--- config.mk ---
export PLATFORM = asap7
export DESIGN_NAME = uart_receiver
export DESIGN_NICKNAME = d
export VERILOG_FILES = /design/src/rtl/uart_receiver_pkg.sv /design/src/rtl/uart_rx_bitcnt.sv /design/src/rtl/uart_receiver.sv
export SDC_FILE = /design/constraint.sdc
export NUM_CORES = 1
export LEC_CHECK = 0
export BUFFER_PORTS_ARGS = -buffer_cell BUFx2_ASAP7_75t_R
export CAP_MARGIN = 20
export CORE_ASPECT_RATIO = 1.5
export CORE_MARGIN = 1
export CORE_UTILIZATION = 59
export CORNER = WC
export CTS_CLUSTER_DIAMETER = 5
export CTS_CLUSTER_SIZE = 24
export DETAILED_ROUTE_END_ITERATION = 10
export HOLD_SLACK_MARGIN = 8.0
export PLACE_DENSITY = 0.8
export SYNTH_ARGS = -nofsm -noshare
export SYNTH_HDL_FRONTEND = slang
export SYNTH_HIERARCHICAL = 1
export SYNTH_MINIMUM_KEEP_SIZE = 0
export SYNTH_SLANG_ARGS = --single-unit
--- constraint.sdc ---
# times in ps, capacitances in fF
create_clock -name CLK -period 660 [get_ports CLK]
set_input_delay 132 -clock CLK [delete_from_list [all_inputs] [get_ports CLK]]
set_output_delay 132 -clock CLK [all_outputs]
set_load 2 [all_outputs]
--- src/rtl/uart_receiver_pkg.sv ---
// Shared UART definitions: receiver FSM state encodings, transmitter modes and parity helper.
package uart_receiver_pkg;

    localparam int DATA_BITS = 8;

    typedef enum logic [2:0] {
        RX_IDLE   = 3'd0,
        RX_START  = 3'd1,
        RX_DATA   = 3'd2,
        RX_PARITY = 3'd3,
        RX_STOP   = 3'd4
    } rx_state_e;

    typedef enum logic [1:0] {
        TX_MODE_IDLE  = 2'd0,
        TX_MODE_START = 2'd1,
        TX_MODE_DATA  = 2'd2,
        TX_MODE_STOP  = 2'd3
    } tx_mode_e;

    // Even parity: the bit that makes the total count of ones even.
    function automatic logic even_parity(input logic [DATA_BITS-1:0] b);
        return ^b;
    endfunction

endpackage

--- src/rtl/uart_rx_bitcnt.sv ---
// Bit-period timer for the UART receiver: free-running counter with clear,
// flagging the half-bit and full-bit points of each bit period.
module uart_rx_bitcnt #(
    parameter int CLKS_PER_BIT = 868
) (
    input  logic CLK,
    input  logic RESET,
    input  logic CLEAR,
    output logic HALF_TICK,
    output logic FULL_TICK
);

    localparam int CW = $clog2(CLKS_PER_BIT);
    localparam logic [CW-1:0] HALF_LAST = CW'(CLKS_PER_BIT / 2 - 1);
    localparam logic [CW-1:0] FULL_LAST = CW'(CLKS_PER_BIT - 1);

    logic [CW-1:0] cnt;

    always_ff @(posedge CLK) begin
        if (RESET || CLEAR) begin
            cnt <= '0;
        end else if (FULL_TICK) begin
            cnt <= '0;
        end else begin
            cnt <= cnt + CW'(1);
        end
    end

    assign HALF_TICK = (cnt == HALF_LAST);
    assign FULL_TICK = (cnt == FULL_LAST);

endmodule

--- src/rtl/uart_receiver.sv ---
// UART receiver, 8 data bits LSB first, one stop bit. Defining UART_RX_PARITY_EN
// adds an even parity bit before the stop bit, the PARITY state and the PERR output.
module uart_receiver
    import uart_receiver_pkg::*;
#(
    parameter int CLKS_PER_BIT = 868
) (
    input  logic       CLK,
    input  logic       RESET,
    input  logic       RXD,
    output logic [7:0] DATA,
    output logic       VALID,
    output logic       BUSY,
    output logic       FERR,
`ifdef UART_RX_PARITY_EN
    output logic       PERR,
`endif
    output logic [2:0] STATE
);

    // VALID is a one-cycle strobe with no back-pressure: DATA is updated on the
    // same edge VALID rises and holds until the next good frame or reset.

    rx_state_e state;
    rx_state_e state_next;

    logic       sync1;
    logic       rxs;
    logic [7:0] shift;
    logic [2:0] bit_idx;
    logic       clr_cnt;
    logic       half_tick;
    logic       full_tick;
    logic       shift_en;
    logic       stop_sample;
    logic       par_err;
    logic       valid_d;
    logic       ferr_d;
`ifdef UART_RX_PARITY_EN
    logic       par_sample;
    logic       perr_d;
`else
    assign par_err = 1'b0;
`endif

    always_ff @(posedge CLK) begin
        if (RESET) begin
            sync1 <= 1'b1;
            rxs   <= 1'b1;
        end else begin
            sync1 <= RXD;
            rxs   <= sync1;
        end
    end

    uart_rx_bitcnt #(
        .CLKS_PER_BIT(CLKS_PER_BIT)
    ) u_bitcnt (
        .CLK      (CLK),
        .RESET    (RESET),
        .CLEAR    (clr_cnt),
        .HALF_TICK(half_tick),
        .FULL_TICK(full_tick)
    );

    always_ff @(posedge CLK) begin
        if (RESET) begin
            state <= RX_IDLE;
        end else begin
            state <= state_next;
        end
    end

    always_comb begin
        state_next  = state;
        clr_cnt     = 1'b0;
        shift_en    = 1'b0;
        stop_sample = 1'b0;
`ifdef UART_RX_PARITY_EN
        par_sample  = 1'b0;
`endif
        case (state)
            RX_IDLE: begin
                clr_cnt = 1'b1;
                if (!rxs) begin
                    state_next = RX_START;
                end
            end
            RX_START: begin
                // Mid start bit: a line already back high was only a glitch.
                if (half_tick) begin
                    clr_cnt    = 1'b1;
                    state_next = rxs ? RX_IDLE : RX_DATA;
                end
            end
            RX_DATA: begin
                if (full_tick) begin
                    clr_cnt  = 1'b1;
                    shift_en = 1'b1;
                    if (bit_idx == 3'(DATA_BITS - 1)) begin
`ifdef UART_RX_PARITY_EN
                        state_next = RX_PARITY;
`else
                        state_next = RX_STOP;
`endif
                    end
                end
            end
`ifdef UART_RX_PARITY_EN
            RX_PARITY: begin
                if (full_tick) begin
                    clr_cnt    = 1'b1;
                    par_sample = 1'b1;
                    state_next = RX_STOP;
                end
            end
`endif
            RX_STOP: begin
                if (full_tick) begin
                    clr_cnt     = 1'b1;
                    stop_sample = 1'b1;
                    state_next  = RX_IDLE;
                end
            end
            default: begin
                clr_cnt    = 1'b1;
                state_next = RX_IDLE;
            end
        endcase
    end

    always_comb begin
        valid_d = stop_sample & rxs & ~par_err;
        ferr_d  = stop_sample & ~rxs;
`ifdef UART_RX_PARITY_EN
        perr_d  = stop_sample & par_err;
`endif
    end

    assign BUSY  = (state != RX_IDLE);
    assign STATE = state;

    always_ff @(posedge CLK) begin
        if (RESET) begin
            shift   <= 8'h00;
            bit_idx <= 3'd0;
            DATA    <= 8'h00;
            VALID   <= 1'b0;
            FERR    <= 1'b0;
`ifdef UART_RX_PARITY_EN
            par_err <= 1'b0;
            PERR    <= 1'b0;
`endif
        end else begin
            VALID <= valid_d;
            FERR  <= ferr_d;
            if (valid_d) begin
                DATA <= shift;
            end
            if (state == RX_IDLE) begin
                bit_idx <= 3'd0;
            end
            if (shift_en) begin
                shift   <= {rxs, shift[7:1]};
                bit_idx <= bit_idx + 3'd1;
            end
`ifdef UART_RX_PARITY_EN
            PERR <= perr_d;
            if (state == RX_IDLE) begin
                par_err <= 1'b0;
            end
            if (par_sample) begin
                par_err <= (rxs != even_parity(shift));
            end
`endif
        end
    end

endmodule

# Yosys cells after proc, flatten, opt, wreduce, memory -nomap -nowiden
# Cells that the tools add are included.
[word_totals]
in_bits = 3
out_inout_bits = 14
register_bits = 36
wordCells = 46
[classes]
eq_ne = 11
bitwise_logic = 3
reduce_logical = 7
addsub = 2
n_mux = 14
[op_table]
columns = ["operator", "n"]
rows = [
  ["$mux 3", 7],
  ["$pmux 3 s4", 1],
  ["$add 10x1->10 const B", 1],
  ["$eq 10x10->1 const B", 1],
  ["$eq 10x9->1 const B", 1],
  ["$ne 2x2->1 const B", 5],
  ["$eq 3x3->1 const B", 2],
  ["$reduce_and 5->1", 1],
  ["$mux 1", 4],
  ["$reduce_or 2->1", 2],
  ["$add 3x1->3 const B", 1],
  ["$eq 3x1->1 const B", 1],
  ["$eq 3x2->1 const B", 1],
  ["$logic_not 3->1", 1],
  ["$reduce_bool 3->1", 1],
  ["$and 1x1->1", 2],
  ["$mux 2", 1],
  ["$pmux 1 s2", 1],
  ["$reduce_bool 2->1", 1],
  ["$logic_or 1x1->1", 1],
  ["$not 1->1", 1],
]

# Logic depth before layout (Yosys ltp)
# Gate-level depths: netlist of the first run.
[depth]
depth_word = 5
depth_mapped = 11
ltp_nobuf = 8

# Hierarchy
# Netlist of the first run, hierarchy kept.
[modules_own_cells]
columns = ["mod", "area_per_inst_um2", "n_inst", "seq_area_each_um2", "cells_each"]
rows = [
  ["uart_receiver", 19.493, 1, 7.582, 154],
  ["uart_rx_bitcnt", 6.926, 1, 2.916, 52],
]

# Least setup slack after synthesis of the first run
# OpenSTA, ideal clock, no wires.
[synth_timing]
path_kind = "reg-to-reg"
from = "register u_bitcnt.cnt[5]"
to = "register DATA[2]"
setup_time_ps = 26.8
stages_incl_launch_ff = 11
arrival_ps = 484.2
path_slack_ps = 149.0
period_less_slack_ps = 511.0
n_path_buf = 3
cell_sequence = "DFFHQNx1 -> INVx1 -> AND4x1 -> AND4x1 -> INVx1 -> OR5x1 -> BUFx6f -> BUFx12f -> NAND2x1 -> OA211x2 -> BUFx6f"
[synth_via]
elab_chain_len = 4
[synth_rtl]
columns = ["element", "line_no", "source"]
rows = [
  ["start, declared", "uart_rx_bitcnt.sv:17", "logic [CW-1:0] cnt;"],
  ["start signal, assigned", "uart_rx_bitcnt.sv:25", "cnt <= cnt + CW'(1);"],
  ["$eq 10x10->1", "uart_rx_bitcnt.sv:30", "assign FULL_TICK = (cnt == FULL_LAST);"],
  ["named net full_tick", "uart_receiver.sv:33", "logic full_tick;"],
  ["$mux 1", "uart_receiver.sv:119", "if (full_tick) begin"],
  ["$mux 1", "uart_receiver.sv:82", "case (state)"],
  ["$and 1x1->1", "uart_receiver.sv:133", "valid_d = stop_sample & rxs & ~par_err;"],
  ["end signal, assigned", "uart_receiver.sv:158", "DATA <= shift;"],
  ["end, declared", "uart_receiver.sv:11", "output logic [7:0] DATA,"],
]
# The timed path passes the listed nets, and every way through them passes these cells.
# A chain may end at the register's enable or synchronous reset.

# Worst setup path after layout of the first run
[layout_timing]
from = "register u_bitcnt.cnt[5]"
to = "register DATA[5]"
# The elaborated chain is that of the path after synthesis.

==> impl_metrics.toml, run 1 <==
[yosys]
synth_fp_nets = 209
yosysTopAreaCell = "DFFHQNx1"
avgSynthCellArea_sq_um = 0.1282
ys.flop_type = "DFFHQNx1"
ys_warn_count = 33
yosys-top-cells-count = "36 x DFFHQNx1, 34 x INVx1, 24 x NAND2x1"
ys_seq_area_share_pct = 39.74
synth_top_area_share_pct = 39.74
synth.area.top_cells = "DFFHQNx1 40%, NAND2x1 7.9%, OA211x2 7.5%, INVx1 5.6%, BUFx6f 5.5%"
synth_cell_types = 32
ys_ff_latch = 36
syn_inst = 206
yosysMostFrequentCell = "DFFHQNx1"
synthArstFlopShare_pct = 0
syn-cell-area_sq_um = 26.42

[finish]
final_util_pct = 61.00
drive_gt1_share_pct = 29.50
n_antenna_cell = 0
syn2layout_area_growth_pct = 0.9932
layout.nets = 203

[die]
core_sq_um = 43.74
rows = 30
die_area_sq_um = 76.09
dieHeight_um = 10.20
die_w_um = 7.463
start_util_pct = 60.40
ios = 17

[drt]
vias = 1551
drc = 0
drt_iter0_markers = 62
via_per_inst = 5.965
drt-total-wl_um = 380
avgRoutedWirePerCell_um = 1.462
antenna_left = 0
first_pass_iters = 3

[placed_design]
gp_congestion = 0.5070
portBuffers = 16
place_hpwl_um = 285.2

[pwr]
peakVddDrop_v = 0.001496
powerDensity_nw_per_um2 = 3031
leakage_uw = 0.3537
power_uw = 80.87

[sta]
final-hold-violation-count = 0
max_freq_ghz = 1.781
tns_ps = 0
fin_skew_ps = 6.630
maxSlewHeadroom_pct = 30.39
rsz0062_at_grt = "false"
period_needed_ps = 561.6
tightest_slew_ps = 222.8
holdWs_ps = 67.42
setup_viol = 0
drv_slew = 0
period_share_pct = 85.10

[run_status]
status = "finished clean"

[min_path]
min_path_type = "reg2reg"

[clock_tree]
cts_setup_buffers = 0
ctsHtreeMaxLevel = 2
cts_sinks = 36
cts_buffers = 5
cts_resized = 0
clockBufferDepth = 2
ctsHoldBuffers = 0
clk_pin_slew_ps = 49
root_buffer = "BUFx2"
clk_latency_ps = 76
cts_tree = "done"

[job]
max-cap-violations = 0

[worst_setup_path]
start_kind = "flop"
crit_path_end_kind = "flop"
critPathArrivalTime_ps = 617
required_ps = 715
worst-path-max-fanout = 17
critical_path_class = "reg2reg"

[global_routing]
grt_max_degree = 24
grt_overflow_total = 0
gr-usage-all-layers_pct = 6.508
grt_pass1_vias = 1510
grt_pass1_wl_um = 640
where the power goes:
| part | switching [uW] | internal, uW |
|---|---|---|
| combinational | 1.92 | 1.40 |
| clock | 15.7 | 10.3 |
| sequential | 0.420 | 50.7 |
cells in the final DEF (no fill, tap or decap), drive strengths merged, types with 2 or more instances in the layout:
master	instances
OR2	4
OR3	6
NAND2	24
OA31	2
OA211	17
OAI21	3
AND4	5
BUF	23
OR5	3
XNOR2	3
NOR2	7
AND3	10
AO32	3
AND2	6
AO21	5
INV	36
AND5	3
DFFHQN	36
worst max-delay path: stages, from the launching register on:
cell and delay [ps]:
DFFHQNx1 110, INVx1 22, AND4x1 60, AND4x1 67, INVx1 33, OR5x1 156
NAND2x1 41, OA211x2 47
stage by stage:
stage	instance area [sq um]	instances	worst slack (ps)
3_5_place_dp	26.08	253	115.7
2_1_floorplan	26.42	206	149.0
6_report	26.68	260	98.37
5_1_grt	26.68	260	84.85
3_3_place_gp	26.08	253	128.5
4_1_cts	26.68	260	107.4
worst paths after layout:
path                            cells after the start                   end                        from  slack, ps
worst min register to register                      1        rxs$_SDFF_PP1_            sync1$_SDFF_PP1_         67
worst max-delay path                                7  DATA[5]$_SDFFE_PP0P_  u_bitcnt/cnt[5]$_SDFF_PP0_         98
worst max register to register                      7  DATA[5]$_SDFFE_PP0P_  u_bitcnt/cnt[5]$_SDFF_PP0_         98
worst min-delay path                                1        rxs$_SDFF_PP1_            sync1$_SDFF_PP1_         67
registers in the layout, summed over array words and instances, names as in the netlist:
signal / flops
DATA: 8
shift: 8
rxs: 1
u_bitcnt/cnt: 10
bit_idx: 3
STATE: 3
FERR: 1
VALID: 1
sync1: 1
area by class of cell:
type,instances,area (sq um)
Fill cell,264,17.06
Inverter,36,1.706
Timing Repair Buffer,16,1.166
Clock buffer,7,0.5978
Sequential cell,36,10.50
Tap cell,60,1.750
Multi-Input combinational cell,105,10.96
logic make-up (layout without fill, tap and decap cells):
| logic type | Yosys count | count (layout) | share of synthesized area (%) |
|---|---|---|---|
| xor gates and xnor gates | 3 | 3 | 1.876 |
| and+or+nand+nor | 69 | 69 | 24.50 |
| buffers and inverters | 65 | 59 | 18.76 |
| AOI/OAI and AO/OA | 33 | 33 | 15.12 |
| DFF | 36 | 36 | 39.74 |
metal layers:
metal	up-vias	routed length (um)	track usage [%]
M7	-	0	0
M6	0	0	0
M5	0	12	2.337
M4	15	22	2.236
M3	57	223	15.76
M2	834	122	10.93
M1	645	-	-
(Power assumes the default switching activity.)
==> inputs of run 2 (changes only) <==
==> constraint.sdc (replaced) <==
# times in ps, capacitances in fF
create_clock -name CLK -period 570 [get_ports CLK]
set_input_delay 114 -clock CLK [delete_from_list [all_inputs] [get_ports CLK]]
set_output_delay 114 -clock CLK [all_outputs]
set_load 0.5 [all_outputs]
==> impl_metrics.toml, run 2 (synthesized netlist as in run 1, its figures left out) <==
[run_status]
status = "finished clean"

[finish]
top_register = "u_bitcnt/cnt"
final_common_cell = "DFFHQNx1"
n_antenna_cell = 0
syn2layout_area_growth_pct = 2.538
final_util_pct = 61.93
layout.nets = 207
largest_reg_flops = 10
reg_top3 = "u_bitcnt/cnt (10), DATA (8), shift (8)"
drive_gt1_share_pct = 31.22
mostFrequentLayoutCells = "36 x DFFHQNx1, 34 x INVx1, 26 x BUFx2, 24 x NAND2x1, 17 x OA211x2"
final_cell_area_sq_um = 27.09

[global_routing]
grt_overflow_total = 0
grt_pass1_vias = 1536
grt_pass1_wl_um = 613
gr-usage-all-layers_pct = 6.164
grt_max_degree = 24

[sta]
rsz0062_at_grt = "false"
tightest_slew_ps = 195.2
setup_viol = 0
drv_slew = 0
max_freq_ghz = 1.904
period_needed_ps = 525.1
final-hold-violation-count = 0
tns_ps = 0
fin_skew_ps = 7.704
period_share_pct = 92.13
setup_ws_ps = 44.87
maxSlewHeadroom_pct = 39.01

[pwr]
power_uw = 97.00
peakVddDrop_v = 0.002003
powerDensity_nw_per_um2 = 3581
leakage_uw = 0.3623

[clock_tree]
ctsHtreeMaxLevel = 2
clk_pin_slew_ps = 49
cts_setup_buffers = 0
clk_latency_ps = 78
cts_sinks = 36
cts_tree = "done"
cts_buffers = 5
clockBufferDepth = 2
ctsHoldBuffers = 0
cts_resized = 0
root_buffer = "BUFx2"

[placed_design]
dpl_worst_slack_ps = 54.91
placed_area_sq_um = 26.38
portBuffers = 16
place_hpwl_um = 279
gp_congestion = 0.4966

[drt]
drt_iter0_markers = 36
via_per_inst = 5.823
drc = 0
drt-total-wl_um = 365
vias = 1543
antenna_left = 0
avgRoutedWirePerCell_um = 1.377
first_pass_iters = 3

[die]
start_util_pct = 60.40
rows = 30
die_w_um = 7.463
core_sq_um = 43.74
ios = 17
dieHeight_um = 10.20
die_area_sq_um = 76.09

[job]
max-cap-violations = 0

[worst_setup_path]
crit_path_end_kind = "flop"
critPathArrivalTime_ps = 582
worst-path-max-fanout = 17
required_ps = 627
critical_path_class = "reg2reg"
start_kind = "flop"

[min_path]
min_path_type = "in2reg"
-- run 2: cell count changes in the layout (fill, tap and decap cells not counted), sizes merged --
cell,before,now
BUF,23,27
INV,36,37
-- run 2: path summary, 6_finish.rpt --
check / start / end / slack (ps) / cells after the start
worst min-delay path: RXD / sync1$_SDFF_PP1_ / 65 / 2
worst max register to register: u_bitcnt/cnt[5]$_SDFF_PP0_ / DATA[5]$_SDFFE_PP0P_ / 45 / 8
worst min register to register: sync1$_SDFF_PP1_ / rxs$_SDFF_PP1_ / 68 / 1
worst max-delay path: u_bitcnt/cnt[5]$_SDFF_PP0_ / DATA[5]$_SDFFE_PP0P_ / 45 / 8
-- run 2: worst max-delay path: stages, from the launching register on --
cell,delay [ps]
DFFHQNx1,109
INVx1,22
AND4x1,59
AND4x1,67
INVx1,33
OR5x1,74
BUFx2,67
NAND2x1,28
OA211x2,43
-- run 2: stage by stage --
stage | std cells | hold slack (ps)
after floorplan | 206 | 67.36
after global placement | 257 | 67.97
after detailed placement | 257 | 68.83
after CTS | 265 | 64.01
after global routing | 265 | 61.64
final | 265 | 64.52
-- run 2: where the power goes --
group,internal (uW),switching (uW)
clock,14.7,19.0
combinational,1.66,2.25
sequential,58.7,0.386
-- run 2: routing by layer --
metal / global-route usage [%] / routed length, um
M7: 0 / 0
M6: 0 / 0
M5: 2.282 / 12
M4: 1.970 / 13
M3: 14.89 / 217
M2: 10.47 / 121
-- run 2: area by class of cell --
| type | instances | area, sq um |
|---|---|---|
| Clock buffer | 7 | 0.6415 |
| Sequential cell | 36 | 10.50 |
| Clock inverter | 1 | 0.07290 |
| Timing Repair Buffer | 20 | 1.458 |
| Multi-Input combinational cell | 105 | 10.96 |
| Inverter | 36 | 1.706 |
| Fill cell | 247 | 16.65 |
| Tap cell | 60 | 1.750 |
==> inputs of run 3 (changes only) <==
--- a/config.mk
+++ b/config.mk
@@ -14,6 +14,7 @@
 export CTS_CLUSTER_DIAMETER = 5
 export CTS_CLUSTER_SIZE = 24
 export DETAILED_ROUTE_END_ITERATION = 10
+export GPL_TIMING_DRIVEN = 0
 export HOLD_SLACK_MARGIN = 8.0
 export PLACE_DENSITY = 0.8
 export SYNTH_ARGS = -nofsm -noshare
==> impl_metrics.toml, run 3 (synthesized netlist as in run 1, its figures left out) <==
[run_status]
status = "finished clean"

[clock_tree]
cts_sinks = 36
cts_setup_buffers = 0
cts_resized = 0
clk_latency_ps = 77
root_buffer = "BUFx2"
clk_pin_slew_ps = 51
cts_tree = "done"
ctsHtreeMaxLevel = 2
ctsHoldBuffers = 0
clockBufferDepth = 2
cts_buffers = 5

[die]
die_w_um = 7.463
start_util_pct = 60.40
rows = 30
dieHeight_um = 10.20
die_area_sq_um = 76.09
core_sq_um = 43.74
ios = 17

[placed_design]
place_hpwl_um = 280.2
gp_congestion = 0.4976
portBuffers = 16

[pwr]
peakVddDrop_v = 0.002210
power_uw = 94.43
powerDensity_nw_per_um2 = 3152
p_comb_share_pct = 5.0
p_sw_share_pct = 22.37
pwr-share-seq_pct = 62.6
power_frac_clock_pct = 32.3
switching_power_uw = 21.12
p_int_uw = 72.84
leakage_uw = 0.4676

[drt]
drt_iter0_markers = 39
drt-total-wl_um = 365
first_pass_iters = 3
via_per_inst = 5.741
vias = 1665
drc = 0
antenna_left = 0
avgRoutedWirePerCell_um = 1.259

[finish]
largest_reg_flops = 10
syn2layout_area_growth_pct = 13.41
reg_top3 = "u_bitcnt/cnt (10), DATA (8), shift (8)"
top_register = "u_bitcnt/cnt"
layout.nets = 232
mostFrequentLayoutCells = "38 x BUFx2, 36 x DFFHQNx1, 34 x INVx1, 24 x NAND2x1, 17 x OA211x2"
n_antenna_cell = 0
drive_gt1_share_pct = 38.70
final_common_cell = "BUFx2"

[worst_setup_path]
crit_path_end_kind = "flop"
critPathArrivalTime_ps = 613
critical_path_class = "reg2reg"
r2r-end = "DATA[2]$_SDFFE_PP0P_"
worst-path-max-fanout = 10
start_kind = "flop"
rr_worst_depth = 10
required_ps = 628
timing.rr.start = "u_bitcnt/cnt[5]$_SDFF_PP0_"
reg2reg_slack_ps = 15

[min_path]
hold_end = "u_bitcnt/cnt[1]$_SDFF_PP0_"
hold_depth = 3
min_path_type = "in2reg"
hold_start = "RESET"

[job]
max-cap-violations = 0

[sta]
period_share_pct = 97.36
setup_viol = 0
fin_skew_ps = 8.045
final-hold-violation-count = 0
period_needed_ps = 554.9
drv_slew = 0
tightest_slew_ps = 156.5
tns_ps = 0
max_freq_ghz = 1.802
rsz0062_at_grt = "false"
maxSlewHeadroom_pct = 51.08

[global_routing]
grt_max_degree = 11
grt_pass1_wl_um = 659
gr-usage-all-layers_pct = 6.536
grt_overflow_total = 0
grt_pass1_vias = 1659
-- run 3: area by class of cell --
| class | count | area (sq um) |
|---|---|---|
| multi-input combinational | 105 | 10.96 |
| timing repair buffer | 16 | 1.166 |
| tap | 60 | 1.750 |
| clock buffer | 8 | 0.6269 |
| inverter | 36 | 1.706 |
| buffer | 29 | 3.251 |
| sequential | 36 | 10.50 |
| fill | 246 | 13.78 |
-- run 3: per-stage QoR --
stage          cells  instance area (sq um)  hold slack (ps)  utilization [%]  worst slack [ps]
6_report         290                  29.96            63.79            68.50             15.06
5_1_grt          290                  29.96            58.84            68.50             2.347
4_1_cts          290                  29.96            62.89            68.50             19.81
3_5_place_dp     282                  29.34            68.24            67.07             28.01
3_3_place_gp     282                  29.34            67.54            67.07             29.23
2_1_floorplan    206                  26.42            67.36                -             58.96
-- run 3: how the worst max path moves through the flow --
stage,to,cells past startpoint,from,slack [ps]
after floorplan,DATA[2]$_SDFFE_PP0P_,10,u_bitcnt/cnt[5]$_SDFF_PP0_,59
after global placement,DATA[2]$_SDFFE_PP0P_,10,u_bitcnt/cnt[5]$_SDFF_PP0_,29
after detailed placement,DATA[2]$_SDFFE_PP0P_,10,u_bitcnt/cnt[5]$_SDFF_PP0_,28
after CTS,DATA[2]$_SDFFE_PP0P_,10,u_bitcnt/cnt[5]$_SDFF_PP0_,20
after global routing,DATA[2]$_SDFFE_PP0P_,10,u_bitcnt/cnt[5]$_SDFF_PP0_,2
final,DATA[2]$_SDFFE_PP0P_,10,u_bitcnt/cnt[5]$_SDFF_PP0_,15
-- run 3: critical path, stage by stage (launching register included) --
cell and delay (ps):
DFFHQNx1 110, INVx1 23, AND4x1 59, AND4x1 71, INVx1 36, OR5x1 81, BUFx6f 39, BUFx12f 32
NAND2x1 14, OA211x2 43, BUFx6f 23
-- run 3: power groups by stage --
stage	sequential (uW)	combinational [uW]	clock (uW)
after global routing	59.2	4.98	32.8
final	59.2	4.73	30.5
after detailed placement	61.7	4.73	0
after floorplan	61.7	3.84	0
after CTS	59.2	4.76	30.9
after global placement	61.7	4.72	0
-- run 3: routing by layer --
layer / vias up / wire length (um) / GRT usage [%] / part of all wire, %
M7: - / 0 / 0 / 0
M6: 0 / 0 / 0 / 0
M5: 0 / 13 / 2.393 / 3.6
M4: 15 / 16 / 1.970 / 4.4
M3: 52 / 203 / 14.84 / 56
M2: 895 / 132 / 12.34 / 36
M1: 703 / - / - / -
